===== src/rtl/jtag_scan_driver.sv =====
// JTAG host-side scan sequencer.
// Turns one IR or DR scan command into a TMS/TDI bit stream for the TAP.
// Captures TDO during the shift and returns the captured word.
// The TAP is left parked in Run_Test_Idle between commands.
//
// state   | meaning
// --------+------------------------------------------------------------
// S_INIT  | five TMS=1 steps, then one TMS=0 step (TLR -> Run_Test_Idle)
// S_IDLE  | parked in Run_Test_Idle, cmd_ready=1, waiting for a command
// S_PRE   | TMS walk Select -> Capture -> Shift (1,0,0 DR / 1,1,0,0 IR)
// S_SHIFT | one payload bit per step on TDI, TMS=1 on the final bit
// S_POST  | TMS 1,0: Exit1 -> Update -> Run_Test_Idle
// S_RESP  | rsp_valid pulse, then back to S_IDLE
module jtag_scan_driver #(
  parameter int MAX_LEN = 32,
  parameter int LEN_W   = 6
) (
  input  logic               TCK,
  input  logic               Reset,
  input  logic               cmd_valid,
  output logic               cmd_ready,
  input  logic               cmd_ir,
  input  logic [LEN_W-1:0]   cmd_len,
  input  logic [MAX_LEN-1:0] cmd_data,
  output logic               TMS,
  output logic               TDI,
  input  logic               TDO,
  output logic               rsp_valid,
  output logic [MAX_LEN-1:0] rsp_data,
  output logic               busy
);

  localparam int CNT_W = (LEN_W > 3) ? LEN_W : 3;
  localparam logic [CNT_W-1:0] MAX_LEN_C  = CNT_W'(MAX_LEN);
  localparam logic [CNT_W-1:0] INIT_STEPS = CNT_W'(5);
  localparam logic [CNT_W-1:0] ONE        = CNT_W'(1);

  typedef enum logic [2:0] {
    S_INIT, S_IDLE, S_PRE, S_SHIFT, S_POST, S_RESP
  } state_t;

  state_t             state_q, state_d;
  logic [CNT_W-1:0]   cnt_q, cnt_d;
  logic [CNT_W-1:0]   len_q, len_d;
  logic               ir_q, ir_d;
  logic [MAX_LEN-1:0] data_q, data_d;
  logic [MAX_LEN-1:0] mask_q, mask_d;
  logic [MAX_LEN-1:0] rsp_data_q, rsp_data_d;
  logic               tms_q, tms_d;
  logic               tdi_q, tdi_d;
  logic               cmd_ready_q, cmd_ready_d;
  logic               rsp_valid_q, rsp_valid_d;
  logic               busy_q, busy_d;

  logic [CNT_W-1:0]   len_in;
  logic [CNT_W-1:0]   len_clamp;

  assign len_in    = CNT_W'(cmd_len);
  assign len_clamp = (len_in > MAX_LEN_C) ? MAX_LEN_C : len_in;

  // Next-state and next-output logic; every output is the registered value
  // of the step that the following cycle presents to the TAP.
  always_comb begin
    state_d     = state_q;
    cnt_d       = cnt_q;
    len_d       = len_q;
    ir_d        = ir_q;
    data_d      = data_q;
    mask_d      = mask_q;
    rsp_data_d  = rsp_data_q;
    tms_d       = tms_q;
    tdi_d       = 1'b0;
    cmd_ready_d = cmd_ready_q;
    rsp_valid_d = 1'b0;
    busy_d      = busy_q;

    case (state_q)
      S_INIT: begin
        if (cnt_q == '0) begin
          state_d     = S_IDLE;
          tms_d       = 1'b0;
          cmd_ready_d = 1'b1;
          busy_d      = 1'b0;
        end else begin
          // the last INIT step (count 1) drops TMS to leave Test_Logic_Reset
          tms_d = (cnt_q != ONE);
          cnt_d = cnt_q - ONE;
        end
      end

      S_IDLE: begin
        tms_d = 1'b0;
        if (cmd_valid && cmd_ready_q) begin
          ir_d        = cmd_ir;
          len_d       = len_clamp;
          data_d      = cmd_data;
          rsp_data_d  = '0;
          mask_d      = MAX_LEN'(1);
          cmd_ready_d = 1'b0;
          busy_d      = 1'b1;
          if (len_clamp == '0) begin
            state_d     = S_RESP;
            rsp_valid_d = 1'b1;
          end else begin
            // first PRE step (TMS=1) goes out on the accept edge itself
            state_d = S_PRE;
            tms_d   = 1'b1;
            cnt_d   = cmd_ir ? CNT_W'(3) : CNT_W'(2);
          end
        end
      end

      S_PRE: begin
        if (cnt_q == '0) begin
          state_d = S_SHIFT;
          tms_d   = (len_q == ONE);
          tdi_d   = data_q[0];
          data_d  = data_q >> 1;
          cnt_d   = len_q - ONE;
        end else begin
          // IR walk has one extra TMS=1 (Select_DR -> Select_IR)
          tms_d = ir_q && (cnt_q == CNT_W'(3));
          cnt_d = cnt_q - ONE;
        end
      end

      S_SHIFT: begin
        // this edge ends the step on the wires, so TDO belongs to it
        if (TDO) rsp_data_d = rsp_data_q | mask_q;
        mask_d = mask_q << 1;
        if (cnt_q == '0) begin
          state_d = S_POST;
          tms_d   = 1'b1;
          cnt_d   = ONE;
        end else begin
          tdi_d  = data_q[0];
          data_d = data_q >> 1;
          tms_d  = (cnt_q == ONE);
          cnt_d  = cnt_q - ONE;
        end
      end

      S_POST: begin
        tms_d = 1'b0;
        if (cnt_q == '0) begin
          state_d     = S_RESP;
          rsp_valid_d = 1'b1;
        end else begin
          cnt_d = cnt_q - ONE;
        end
      end

      S_RESP: begin
        state_d     = S_IDLE;
        tms_d       = 1'b0;
        cmd_ready_d = 1'b1;
        busy_d      = 1'b0;
      end

      default: begin
        state_d     = S_INIT;
        cnt_d       = INIT_STEPS;
        tms_d       = 1'b1;
        cmd_ready_d = 1'b0;
        busy_d      = 1'b1;
      end
    endcase
  end

  // State and output registers with synchronous reset that restarts INIT.
  always_ff @(posedge TCK) begin
    if (Reset) begin
      state_q     <= S_INIT;
      cnt_q       <= INIT_STEPS;
      len_q       <= '0;
      ir_q        <= 1'b0;
      data_q      <= '0;
      mask_q      <= '0;
      rsp_data_q  <= '0;
      tms_q       <= 1'b1;
      tdi_q       <= 1'b0;
      cmd_ready_q <= 1'b0;
      rsp_valid_q <= 1'b0;
      busy_q      <= 1'b1;
    end else begin
      state_q     <= state_d;
      cnt_q       <= cnt_d;
      len_q       <= len_d;
      ir_q        <= ir_d;
      data_q      <= data_d;
      mask_q      <= mask_d;
      rsp_data_q  <= rsp_data_d;
      tms_q       <= tms_d;
      tdi_q       <= tdi_d;
      cmd_ready_q <= cmd_ready_d;
      rsp_valid_q <= rsp_valid_d;
      busy_q      <= busy_d;
    end
  end

  assign TMS       = tms_q;
  assign TDI       = tdi_q;
  assign cmd_ready = cmd_ready_q;
  assign rsp_valid = rsp_valid_q;
  assign rsp_data  = rsp_data_q;
  assign busy      = busy_q;

endmodule


===== config.mk =====
export PLATFORM = ihp-sg13g2
export DESIGN_NAME = jtag_scan_driver
export DESIGN_NICKNAME = d
export VERILOG_FILES = /design/src/rtl/jtag_scan_driver.sv
export SDC_FILE = /design/constraint.sdc
export NUM_CORES = 1
export LEC_CHECK = 0
export BUFFER_PORTS_ARGS = -buffer_cell sg13g2_buf_2
export CORE_MARGIN = 25
export CORE_UTILIZATION = 35
export CTS_CLUSTER_SIZE = 4
export DETAILED_ROUTE_END_ITERATION = 10
export GPL_TIMING_DRIVEN = 1
export PLACE_DENSITY = 0.58
export SYNTH_ARGS = -nofsm -noshare
export SYNTH_HDL_FRONTEND = slang
export SYNTH_SLANG_ARGS = --single-unit

===== constraint.sdc =====
create_clock -name TCK -period 1.6 [get_ports TCK]
set_input_delay 0.16 -clock TCK [delete_from_list [all_inputs] [get_ports TCK]]
set_output_delay 0.16 -clock TCK [all_outputs]
set_load 0.05 [all_outputs]

===== ihp-sg13g2_excerpts/config.mk =====
# Some lines of ihp-sg13g2/config.mk
# The design's config.mk overrides what is set with ?=.
export DONT_USE_CELLS += \
sg13g2_lgcp_1 \
sg13g2_sighold \
sg13g2_slgcp_1 \
sg13g2_dfrbp_2
export IO_PLACER_V ?= Metal2
export IO_PLACER_H ?= Metal3
export MIN_ROUTING_LAYER    ?= Metal2
export MAX_ROUTING_LAYER    ?= Metal5

===== ihp-sg13g2_excerpts/tech.lef =====
# Some lines of ihp-sg13g2/lef/sg13g2_tech.lef
LAYER Metal1
  TYPE ROUTING ;
  DIRECTION HORIZONTAL ;
  PITCH 0.42 ;
  WIDTH 0.16 ;
END Metal1
LAYER Metal2
  TYPE ROUTING ;
  DIRECTION VERTICAL ;
  PITCH 0.48 ;
  WIDTH 0.20 ;
END Metal2
LAYER Metal3
  TYPE ROUTING ;
  DIRECTION HORIZONTAL ;
  PITCH 0.42 ;
  WIDTH 0.20 ;
END Metal3
LAYER Metal4
  TYPE ROUTING ;
  DIRECTION VERTICAL ;
  PITCH 0.48 ;
  WIDTH 0.20 ;
END Metal4
LAYER Metal5
  TYPE ROUTING ;
  DIRECTION HORIZONTAL ;
  PITCH 0.42 ;
  WIDTH 0.20 ;
END Metal5
# Some lines of ihp-sg13g2/lef/sg13g2_stdcell.lef
SITE CoreSite
  CLASS CORE ;
  SIZE 0.48 BY 3.78 ;
END CoreSite

===== ihp-sg13g2_excerpts/setRC.tcl =====
# Some lines of ihp-sg13g2/setRC.tcl
# Resistance in kohm and capacitance in pF, per um of wire. Final timing uses extracted values instead.
set_layer_rc -layer Metal2 -resistance 2.53519E-03 -capacitance 1.69121E-04
set_layer_rc -layer Metal3 -resistance 1.54329E-03 -capacitance 1.82832E-04
set_layer_rc -layer Metal4 -resistance 6.31424E-04 -capacitance 1.66454E-04
set_layer_rc -layer Metal5 -resistance 6.84051E-04 -capacitance 8.57431E-05
set_wire_rc -signal -resistance 2.07259E-03 -capacitance 1.73072E-04
set_wire_rc -clock -resistance 2.48603E-03 -capacitance 1.44812E-04

===== ihp-sg13g2_excerpts/cells.lib =====
/* Parts of the Liberty data used for synthesis and timing (excerpt, values as in the source).
   Cells: for some kinds of gate, the type with the most total area after synthesis (run 1). It also
   covers part of the worst setup path after layout (run 1). Some of that path's arcs have their
   delay table, in full. Of an arc's conditions, only those that set its delay on the path are kept.
   Everything else is left out. */
/* ihp-sg13g2/lib/sg13g2_stdcell_typ_1p20V_25C.lib */
library (sg13g2_stdcell_typ_1p20V_25C) {
  delay_model : table_lookup;
  capacitive_load_unit (1,pf);
  leakage_power_unit : "1pW";
  time_unit : "1ns";
  voltage_unit : "1V";
  nom_temperature : 25;
  nom_voltage : 1.2;
  operating_conditions (sg13g2_stdcell_typ_1p20V_25C) {
    process : 1;
    temperature : 25;
    voltage : 1.2;
  }
  lu_table_template (TIMING_DELAY_7x7ds1) {
    variable_1 : input_net_transition;
    variable_2 : total_output_net_capacitance;
  }
  cell (sg13g2_a21o_1) {
    area : 12.7008;
    pin (X) {
      direction : "output";
      function : "((A1*A2)+B1)";
      timing () {
        related_pin : "A1";
        timing_sense : positive_unate;
        timing_type : combinational;
        when : "!B1";
        cell_fall (TIMING_DELAY_7x7ds1) {
          index_1 ("0.0186, 0.0966, 0.174, 0.3294, 0.6408, 1.263, 2.5074");
          index_2 ("0.001, 0.0234, 0.039, 0.0648, 0.108, 0.18, 0.3");
          values ( \
            "0.0920313, 0.15567, 0.191379, 0.249237, 0.345431, 0.50541, 0.771917", \
            "0.121914, 0.18623, 0.222115, 0.27992, 0.376049, 0.536137, 0.802504", \
            "0.142003, 0.208081, 0.244239, 0.302252, 0.39852, 0.558587, 0.824769", \
            "0.171254, 0.24099, 0.277612, 0.336056, 0.432499, 0.592608, 0.85904", \
            "0.209216, 0.28636, 0.324124, 0.382978, 0.479533, 0.63979, 0.906487", \
            "0.254496, 0.345753, 0.386177, 0.447115, 0.543385, 0.703412, 0.970003", \
            "0.310362, 0.422948, 0.468375, 0.53322, 0.633791, 0.795325, 1.06228" \
          );
        }
      }
    }
    pin (A1) {
      direction : "input";
      capacitance : 0.00271758;
    }
    pin (A2) {
      direction : "input";
      capacitance : 0.00280734;
    }
    pin (B1) {
      direction : "input";
      capacitance : 0.00263163;
    }
  }
  cell (sg13g2_a221oi_1) {
    area : 14.5152;
    cell_leakage_power : 157.856;
    pin (Y) {
      direction : "output";
      function : "!((A1*A2)+(B1*B2)+C1)";
    }
    pin (A1) {
      direction : "input";
      capacitance : 0.00296655;
    }
    pin (A2) {
      direction : "input";
      capacitance : 0.00300247;
    }
    pin (B1) {
      direction : "input";
      capacitance : 0.00292453;
    }
    pin (B2) {
      direction : "input";
      capacitance : 0.00302059;
    }
    pin (C1) {
      direction : "input";
      capacitance : 0.0028559;
    }
  }
  cell (sg13g2_buf_1) {
    area : 7.2576;
    pin (X) {
      direction : "output";
      function : "A";
      timing () {
        related_pin : "A";
        timing_sense : positive_unate;
        timing_type : combinational;
        cell_fall (TIMING_DELAY_7x7ds1) {
          index_1 ("0.0186, 0.0966, 0.174, 0.3294, 0.6408, 1.263, 2.5074");
          index_2 ("0.001, 0.0234, 0.039, 0.0648, 0.108, 0.18, 0.3");
          values ( \
            "0.0526983, 0.107891, 0.142774, 0.200168, 0.296146, 0.455843, 0.722237", \
            "0.0854813, 0.142136, 0.177085, 0.234525, 0.330515, 0.491617, 0.756459", \
            "0.105421, 0.163464, 0.198522, 0.256115, 0.352066, 0.511884, 0.778005", \
            "0.132725, 0.194589, 0.229552, 0.287209, 0.383192, 0.54323, 0.809102", \
            "0.16867, 0.237272, 0.27227, 0.32979, 0.425438, 0.585066, 0.851331", \
            "0.212305, 0.292907, 0.329177, 0.387075, 0.482603, 0.641712, 0.908017", \
            "0.262584, 0.362418, 0.402889, 0.463657, 0.559591, 0.719389, 0.985341" \
          );
        }
      }
    }
    pin (A) {
      direction : "input";
      capacitance : 0.00226339;
    }
  }
  cell (sg13g2_dfrbpq_1) {
    area : 48.9888;
    cell_leakage_power : 510.516;
    pin (Q) {
      direction : "output";
      function : "IQ";
    }
    pin (CLK) {
      direction : "input";
      capacitance : 0.00276968;
    }
    pin (D) {
      direction : "input";
      capacitance : 0.00141962;
    }
    pin (RESET_B) {
      direction : "input";
      capacitance : 0.00508666;
    }
    ff (IQ,IQN) {
      clear : "RESET_B'";
      clocked_on : "CLK";
      next_state : "D";
    }
  }
  cell (sg13g2_nor2_1) {
    area : 7.2576;
    cell_leakage_power : 82.9235;
    pin (Y) {
      direction : "output";
      function : "!(A+B)";
    }
    pin (A) {
      direction : "input";
      capacitance : 0.00304068;
    }
    pin (B) {
      direction : "input";
      capacitance : 0.00291906;
    }
  }
  cell (sg13g2_nor3_2) {
    area : 16.3296;
    pin (Y) {
      direction : "output";
      function : "!(A+B+C)";
      timing () {
        related_pin : "C";
        timing_sense : negative_unate;
        timing_type : combinational;
        cell_fall (TIMING_DELAY_7x7ds1) {
          index_1 ("0.0186, 0.0966, 0.174, 0.3294, 0.6408, 1.263, 2.5074");
          index_2 ("0.001, 0.0468, 0.078, 0.1296, 0.216, 0.36, 0.6");
          values ( \
            "0.0219158, 0.0750388, 0.109612, 0.166759, 0.262387, 0.421814, 0.687382", \
            "0.0433905, 0.121461, 0.158881, 0.217158, 0.312757, 0.472176, 0.737876", \
            "0.0543906, 0.156197, 0.200116, 0.263631, 0.361862, 0.52141, 0.786924", \
            "0.0677191, 0.208145, 0.264289, 0.341338, 0.451942, 0.617763, 0.884254", \
            "0.0840272, 0.283749, 0.360884, 0.462441, 0.600295, 0.792951, 1.07718", \
            "0.100625, 0.386853, 0.497984, 0.638178, 0.825801, 1.07197, 1.41163", \
            "0.110892, 0.514108, 0.677646, 0.884244, 1.14497, 1.48558, 1.93061" \
          );
        }
      }
    }
    pin (A) {
      direction : "input";
      capacitance : 0.00575969;
    }
    pin (B) {
      direction : "input";
      capacitance : 0.0057518;
    }
    pin (C) {
      direction : "input";
      capacitance : 0.00557185;
    }
  }
}

# The excerpt's cells in the synthesized netlist (run 1)
# synth_cells_by_type
lib_cell,count,total_area_um2
dfrbpq_1,117,5731.7
nor2_1,79,573.4
a221oi_1,37,537.1
nor3_2,29,473.6
buf_1,15,108.9
a21o_1,6,76.2
types not in the excerpt (30),313,3424.2
total,596,10924.9

# Worst setup path after layout (run 1), arc by arc
# Extracted parasitics: loads include the wires, and delays are computed at the effective capacitance, not at the whole load.
# layout_launch
path_kind,flip-flop to flip-flop
launch_clk_at_ns,0.3640
# layout_arcs
lib_cell,pins,edge_in_out,input_wire_delay_ns,in_slew_ns,load_cap_pF,arc_delay_ns
dfrbpq_1,CLK->Q,rise->fall,0.0000,0.0242,0.0303,0.2268
nor4_2,A->Y,fall->rise,0.0005,0.0985,0.0170,0.2332
nand3_1,C->Y,rise->fall,0.0002,0.1973,0.0193,0.2286
a21o_1,A1->X,fall->fall,0.0002,0.1884,0.0318,0.2303
buf_1,A->X,fall->fall,0.0005,0.1111,0.0364,0.1749
a221oi_1,B1->Y,fall->rise,0.0004,0.1183,0.0096,0.2067
nor3_2,C->Y,rise->fall,0.0001,0.1862,0.0019,0.0575
# layout_path_end
t_arrival_ns,1.7241
t_required_ns,1.8417
slack_ns,0.1176

==> results of run 1 <==
[metal layers]
| metal | global-route usage | vias up |
|---|---|---|
| Metal3 | 0.0932 | 92 |
| Metal4 | 0.000937 | 0 |
| Metal1 | - | 2687 |
| Metal2 | 0.151 | 2240 |
| Metal5 | 0 | - |
[final timing paths]
kind / startpoint / endpoint / slack [ps] / cells past startpoint
max reg2reg: cnt_q[2]$_SDFFE_PP1P_ / data_q[17]$_SDFFE_PP0P_ / 120 / 6
min: Reset / data_q[7]$_SDFFE_PP0P_ / 20 / 2
min reg2reg: rsp_data[16]$_SDFFE_PP0P_ / rsp_data[16]$_SDFFE_PP0P_ / 280 / 2
max: cnt_q[2]$_SDFFE_PP1P_ / data_q[17]$_SDFFE_PP0P_ / 120 / 6
[state kept, by name (all words and copies together) (netlist names)]
name / count
data_q: 32
mask_q: 32
rsp_data: 32
cnt_q: 6
len_q: 6
state_q: 3
TDI: 1
TMS: 1
busy: 1
cmd_ready: 1
ir_q: 1
rsp_valid: 1
[kinds of logic after synthesis]
group	count (synthesis)	share of synthesized area
simple gates	252	0.220
other cells	1	0.000664
compound gates	150	0.152
flops	117	0.525
buf+inv	71	0.0963
mux	1	0.00166
xor+xnor	4	0.00531
[synth_stat cells, drive strengths merged]
| cell | n |
|---|---|
| xnor2 | 1 |
| nand2b | 4 |
| or4 | 4 |
| or2 | 3 |
| nand3 | 10 |
| nand3b | 7 |
| buf | 57 |
| mux2 | 1 |
| inv | 8 |
| nand4 | 2 |
| nor2 | 79 |
| a21oi | 53 |
| and2 | 36 |
| a21o | 6 |
| dfrbpq | 117 |
| nand2 | 24 |
| a22oi | 37 |
| nor2b | 3 |
| dlygate4sd1 | 1 |
| a221oi | 37 |
| dlygate4sd2 | 5 |
| or3 | 2 |
| nor3 | 73 |
| xor2 | 3 |
| o21ai | 17 |
| nor4 | 5 |
| tiehi | 1 |
[layout make-up]
class / instances / area [sq um]
tie: 117 / 849
clock inverter: 11 / 59.9
inverter: 8 / 49.0
clock buffer: 49 / 1500
timing repair buffer: 174 / 1550
fill: 1864 / 16700
multi-input combinational: 407 / 4140
sequential: 117 / 5730
[metrics by stage]
step                       util  area [sq um]  setup WS [ps]  power (mW)
after floorplan               -         11800            332        4.62
after global placement    0.398         12200            141        4.64
after detailed placement  0.398         12200            137        4.64
after CTS                 0.453         13900            124        8.84
after global routing      0.453         13900           1.86        9.07
final                     0.453         13900            118        8.79
[power by group through the flow]
| stage | clock, mW | combinational, mW | sequential, mW |
|---|---|---|---|
| 2_1_floorplan | 0 | 0.494 | 4.12 |
| 3_3_place_gp | 0 | 0.514 | 4.12 |
| 3_5_place_dp | 0 | 0.512 | 4.12 |
| 4_1_cts | 4.22 | 0.529 | 4.09 |
| 5_1_grt | 4.38 | 0.593 | 4.10 |
| 6_report | 4.16 | 0.535 | 4.09 |
[cell usage in the layout, fill, tap and decap left out, types with 2 or more instances in the layout]
cell type        n
nor4_2           2
inv_1           18
buf_1           77
o21ai_1         17
buf_2           85
a21oi_1         52
nand3b_1         7
dlygate4sd3_1    8
xor2_1           3
a22oi_1         37
nand2b_1         4
nor4_1           3
nor3_2          29
and2_1          36
a221oi_1        37
nand2_1         23
or3_1            2
nor2b_1          3
nand4_1          2
dfrbpq_1       117
tiehi          117
or2_1            3
nor3_1          44
buf_16          16
or4_1            4
nor2_1          79
buf_8           37
nand3_1         10
a21o_1           6
==> key figures, run 1 <==
Run status
  – Status: finished, violations left
  – Violated checks: max-fanout violations

GRT
  – First-pass GRT wire length: around 36000 um
  – Initial antenna violation count: 0
  – Global route total overflow: 0
  – GR Util All Layers: 0.0598
  – Largest net degree at the start of global routing: 17
  – Vias in the first global route: ~5300

Setup path
  – Crit-path slowest cell: dfrbpq_1
  – Crit path max fanout: 8
  – Crit path cell chain: nor4_2, nand3_1, a21o_1, buf_1, a221oi_1, nor3_2
  – Worst Path Required: 1840 ps
  – Worst setup SP type: register
  – Worst Path Buf+Inv: 1
  – Worst Setup Path Type: register to register
  – Crit end category: register
  – WP data arrival: 1720 ps
  – CP max stage delay: 230 ps
  – Family with the most delay on the worst path: simple AND/OR/NAND/NOR gates

Run
  – Max Cap Viol: 0

Clock tree
  – Post-CTS Resized: 0
  – H-tree levels: 5
  – Worst-Skew Late Latency: 370 ps
  – Clk sinks: 117
  – CTS tree: done
  – Clock transition at path regs: 20 ps
  – Clock buffer depth: 3
  – Clk root buf: buf_8
  – Cts bufs inserted: 49
  – Setup bufs post-CTS: 0
  – Hold bufs inserted after CTS: 8

Final layout
  – Finished Layout Cells: slightly below 900
  – Syn-to-layout area delta: 27.1%
  – Ant diodes: 0
  – Nets: 917
  – Fraction of layout instances using a drive strength above 1: 0.195

Power
  – Switch Pwr: 1.55 mW
  – Clk pwr share: 0.473
  – Int Power: 7.24 mW
  – Worst IR drop on VDD: 0.0140 V
  – Pwr/cell area: 633 nW/um^2
  – Sequential share of power: 0.466
  – P_leak: 1120 nW
  – Gate power share: 0.061
  – Switch share: 0.176

Detailed routing
  – DR WL Metal4: roughly 660 um
  – DRT iter0 DRCs: 339
  – Metal2 WL: 12200 um
  – Antenna viol nets, final: 0
  – Vias post-DR: 5019
  – DR pass1 iterations: 4
  – Wirelength per Cell: 25.6 um
  – Via-to-Cell Ratio: 5.68
  – Metal3 WL: between 9000 and 10000 um
  – Drt drc: 0
  – Max layer used: Metal4
  – Routed WL: around 23000 um

Logic synthesis
  – Post-synthesis sequential area ratio: 0.525
  – Top cell type's share of synthesized area: 0.525
  – #FFs+latches synth: 117
  – Synthesized netlist cell count: 596
  – Biggest area consumer among synthesized cells: dfrbpq_1
  – Synth area leaders: dfrbpq_1 (52%), nor2_1 (5.2%), a221oi_1 (4.9%)
  – Unique masters post-synth: 36
  – Synthesized cell area: 10900 sq um
  – Synthesized area per cell: 18.3 sq um
  – Ys Warns: 1

STA
  – Slew HR: 0.843
  – Slew Limit Fails: 0
  – Measured slew at the worst slew-check pin: 395 ps
  – Setup violators final: 0
  – Worst hold slack: between 15 and 20 ps
  – Fin crit share: 0.926
  – Max-fanout violation count: 1
  – Clock skew: roughly 11 ps
  – Fin Setup TNS: 0 ps
  – RSZ-0062 raised after global routing: no
  – Tmin final: 1480 ps
  – Fmax: between 600 and 700 MHz
  – Final Hold Viols: 0

Floorplanning
  – Die extent in x: approximately 230 um
  – # Taps: 0
  – DIE AREA: 51400 sq um
  – Row cnt: 46
  – Num ports: 80
  – Initial core utilization: 0.357
  – Core area: 30600 sq um
  – Die Y: 227 um

Placement
  – RePlAce Congestion: about 0.51
  – Dpl cells: 815
  – # port buffers: 79
  – Post-DP HPWL: 16800 um

Worst hold path
  – Worst Hold Class: input port to register
(Power assumes the default switching activity.)
==> inputs of run 2 (changes only) <==
--- a/config.mk
+++ b/config.mk
@@ -11,7 +11,7 @@
 export CTS_CLUSTER_SIZE = 4
 export DETAILED_ROUTE_END_ITERATION = 10
 export GPL_TIMING_DRIVEN = 1
-export PLACE_DENSITY = 0.58
+export PLACE_DENSITY = 0.6
 export SYNTH_ARGS = -nofsm -noshare
 export SYNTH_HDL_FRONTEND = slang
 export SYNTH_SLANG_ARGS = --single-unit
==> constraint.sdc (replaced) <==
create_clock -name TCK -period 1.34 [get_ports TCK]
set_input_delay 0.134 -clock TCK [delete_from_list [all_inputs] [get_ports TCK]]
set_output_delay 0.134 -clock TCK [all_outputs]
set_load 0.05 [all_outputs]
==> key figures, run 2 (synthesis results as in run 1) <==
Run status
  – Status: finished, violations left
  – Violated checks: max-fanout violations

STA
  – Setup ws final: 81.5 ps (-36.1 ps)
  – Slew Limit Fails: 0 (unchanged)
  – Slew HR: 0.853 (+0.0105)
  – Worst hold slack: 32.0 ps (+13.0 ps)
  – Tmin final: 1260 ps
  – Fin Setup TNS: 0 ps (unchanged)
  – RSZ-0062 raised after global routing: yes
  – Clock skew: 7.25 ps (-3.72 ps)
  – Measured slew at the worst slew-check pin: 368 ps (-26.3 ps)
  – Fmax: a little under 800 MHz
  – Final Hold Viols: 0 (unchanged)
  – Fin crit share: 0.939
  – Setup violators final: 0 (unchanged)
  – Max-fanout violation count: 1 (unchanged)

Placement
  – Worst slack, placed: -9.93 ps (-147 ps)
  – Post-DP Area: 12600 sq um (+3.0%)
  – RePlAce Congestion: 0.519 (+1.0%)
  – # port buffers: 79 (unchanged)
  – Post-DP HPWL: 16800 um (-0.39%)

Setup path
  – Crit-path slowest cell: dlygate4sd3_1
  – Reg2reg setup slack: 90 ps (-30 ps)
  – Worst Path Required: 1580 ps (-260 ps)
  – Crit path cell chain: dlygate4sd3_1, buf_2, nor4_2, a21oi_2, a221oi_1, buf_4, or4_1, nand3_1
  – Family with the most delay on the worst path: buffers and inverters
  – Worst Path Buf+Inv: 3 (+2)
  – Reg2reg start: cnt_q[3]$_SDFFE_PP0P_
  – Crit end category: register
  – Crit path max fanout: 8 (unchanged)
  – Worst Setup Path Type: input port to register
  – Critical R2R Capture: data_q[12]$_SDFFE_PP0P_
  – Reg2reg path depth: 7 (+1)
  – WP data arrival: 1500 ps (-220 ps)
  – Worst setup SP type: input port
  – CP max stage delay: 360 ps (+130 ps)

Detailed routing
  – Wirelength per Cell: 24.6 um (-3.7%)
  – Metal2 WL: 12100 um (-1.3%)
  – Drt drc: 0 (unchanged)
  – Via-to-Cell Ratio: 5.56 (-2.2%)
  – Metal3 WL: 9620 um (-0.90%)
  – Vias post-DR: 5033 (+0.28%)
  – DR WL Metal4: 623 um (-5.3%)
  – DR pass1 iterations: 4 (unchanged)
  – DRT iter0 DRCs: 255 (-25%)
  – Antenna viol nets, final: 0 (unchanged)
  – Routed WL: 22300 um (-1.3%)

Floorplanning
  – # Taps: 0 (unchanged)
  – Row cnt: 46 (unchanged)
  – Core area: 30600 sq um (unchanged)
  – Num ports: 80 (unchanged)
  – Initial core utilization: 0.357 (unchanged)
  – Die Y: 227 um (unchanged)
  – Die extent in x: 227 um (unchanged)
  – DIE AREA: 51400 sq um (unchanged)

GRT
  – GR Util All Layers: 0.0586 (-0.00122)
  – First-pass GRT wire length: 35000 um (-1.4%)
  – Initial antenna violation count: 0 (unchanged)
  – Vias in the first global route: 5404 (+2.0%)
  – Largest net degree at the start of global routing: 17 (unchanged)
  – Global route total overflow: 0 (unchanged)

Power
  – P_leak: 1110 nW (-1.3%)
  – Pwr/cell area: 734 nW/um^2 (+16%)
  – Worst IR drop on VDD: 0.00798 V (-43%)

Final layout
  – Multi-input logic area: 4160 sq um (+0.66%)
  – Syn-to-layout area delta: 31.4%
  – Final design utilization: 0.469 (+0.0155)
  – Fraction of layout instances using a drive strength above 1: 0.225 (+0.0306)
  – Nets: 939 (+2.4%)
  – Register Area: 5730 sq um (unchanged)
  – Leading cell types in the layout, fill and taps excluded: dfrbpq_1 (117), tiehi (117), buf_2 (90)
  – Fill cells: 1818 (-2.5%)
  – Design Area, Final: 14400 sq um (+3.4%)
  – Ant diodes: 0 (unchanged)

Worst hold path
  – Hold worst-path end: data_q[1]$_SDFFE_PP0P_
  – Hold Crit Depth: 4 (+2)
  – Hold path startpoint: cmd_data[1]
  – Worst Hold Class: input port to register

Clock tree
  – Clk root buf: buf_8
  – Clock buffer depth: 3 (unchanged)
  – Worst-Skew Late Latency: 370 ps (about the same)
  – Cts bufs inserted: 49 (unchanged)
  – Clock transition at path regs: 20 ps (about the same)
  – Clk sinks: 117 (unchanged)
  – CTS tree: done
  – H-tree levels: 5 (unchanged)

Run
  – Max Cap Viol: 0 (unchanged)
[run 2: repair_timing]
item                                    in CTS  in global routing
hold buffers                                 8                  0
setup buffers                                0                  6
endpoints found under the setup margin       2                 39
endpoints found under the hold margin        8                  0
resized for setup                            1                 15
pin swaps                                    1                  5
[run 2: worst min-delay path, cell delays in order]
cell,delay [ps]
buf_2,60
and2_1,70
a221oi_1,60
nor3_1,40
[run 2: worst max-delay path by stage]
stage                           start                      end  depth (start not counted)
2_1_floorplan   cnt_q[2]$_SDFFE_PP1P_  data_q[31]$_SDFFE_PP0P_                          9
3_3_place_gp    cnt_q[3]$_SDFFE_PP0P_   data_q[6]$_SDFFE_PP0P_                          7
3_5_place_dp   cmd_ready$_SDFFE_PP0P_  data_q[11]$_SDFFE_PP0P_                          8
4_1_cts         cnt_q[3]$_SDFFE_PP0P_   data_q[6]$_SDFFE_PP0P_                          7
5_1_grt         cnt_q[4]$_SDFFE_PP0P_   data_q[5]$_SDFFE_PP0P_                          7
6_report                   cmd_len[5]    cnt_q[4]$_SDFFE_PP0P_                          8
[run 2: area by class of cell]
class | instances | area share
Tie cell | 117 | 0.0591
Sequential cell | 117 | 0.399
Clock inverter | 11 | 0.00417
Timing Repair Buffer | 196 | 0.139
Inverter | 8 | 0.00341
Multi-Input combinational cell | 407 | 0.290
Clock buffer | 49 | 0.105
[run 2: per-stage QoR]
| step | instances | power (mW) |
|---|---|---|
| finish | 905 | 10.5 |
| global route | 905 | 10.9 |
| CTS | 899 | 10.6 |
| detailed placement | 831 | 5.58 |
| global placement | 830 | 5.58 |
| floorplan | 712 | 5.51 |
[run 2: power breakdown]
part / switching (mW) / internal, mW
sequential: 0.0363 / 4.83
clock: 1.41 / 3.55
combinational: 0.411 / 0.307
[run 2: layer usage]
layer	vias to the layer above	global-route usage	part of all wire
Metal1	2744	-	-
Metal2	2211	0.144	0.54
Metal3	78	0.0932	0.43
Metal4	0	0.00264	0.028
Metal5	-	0	0
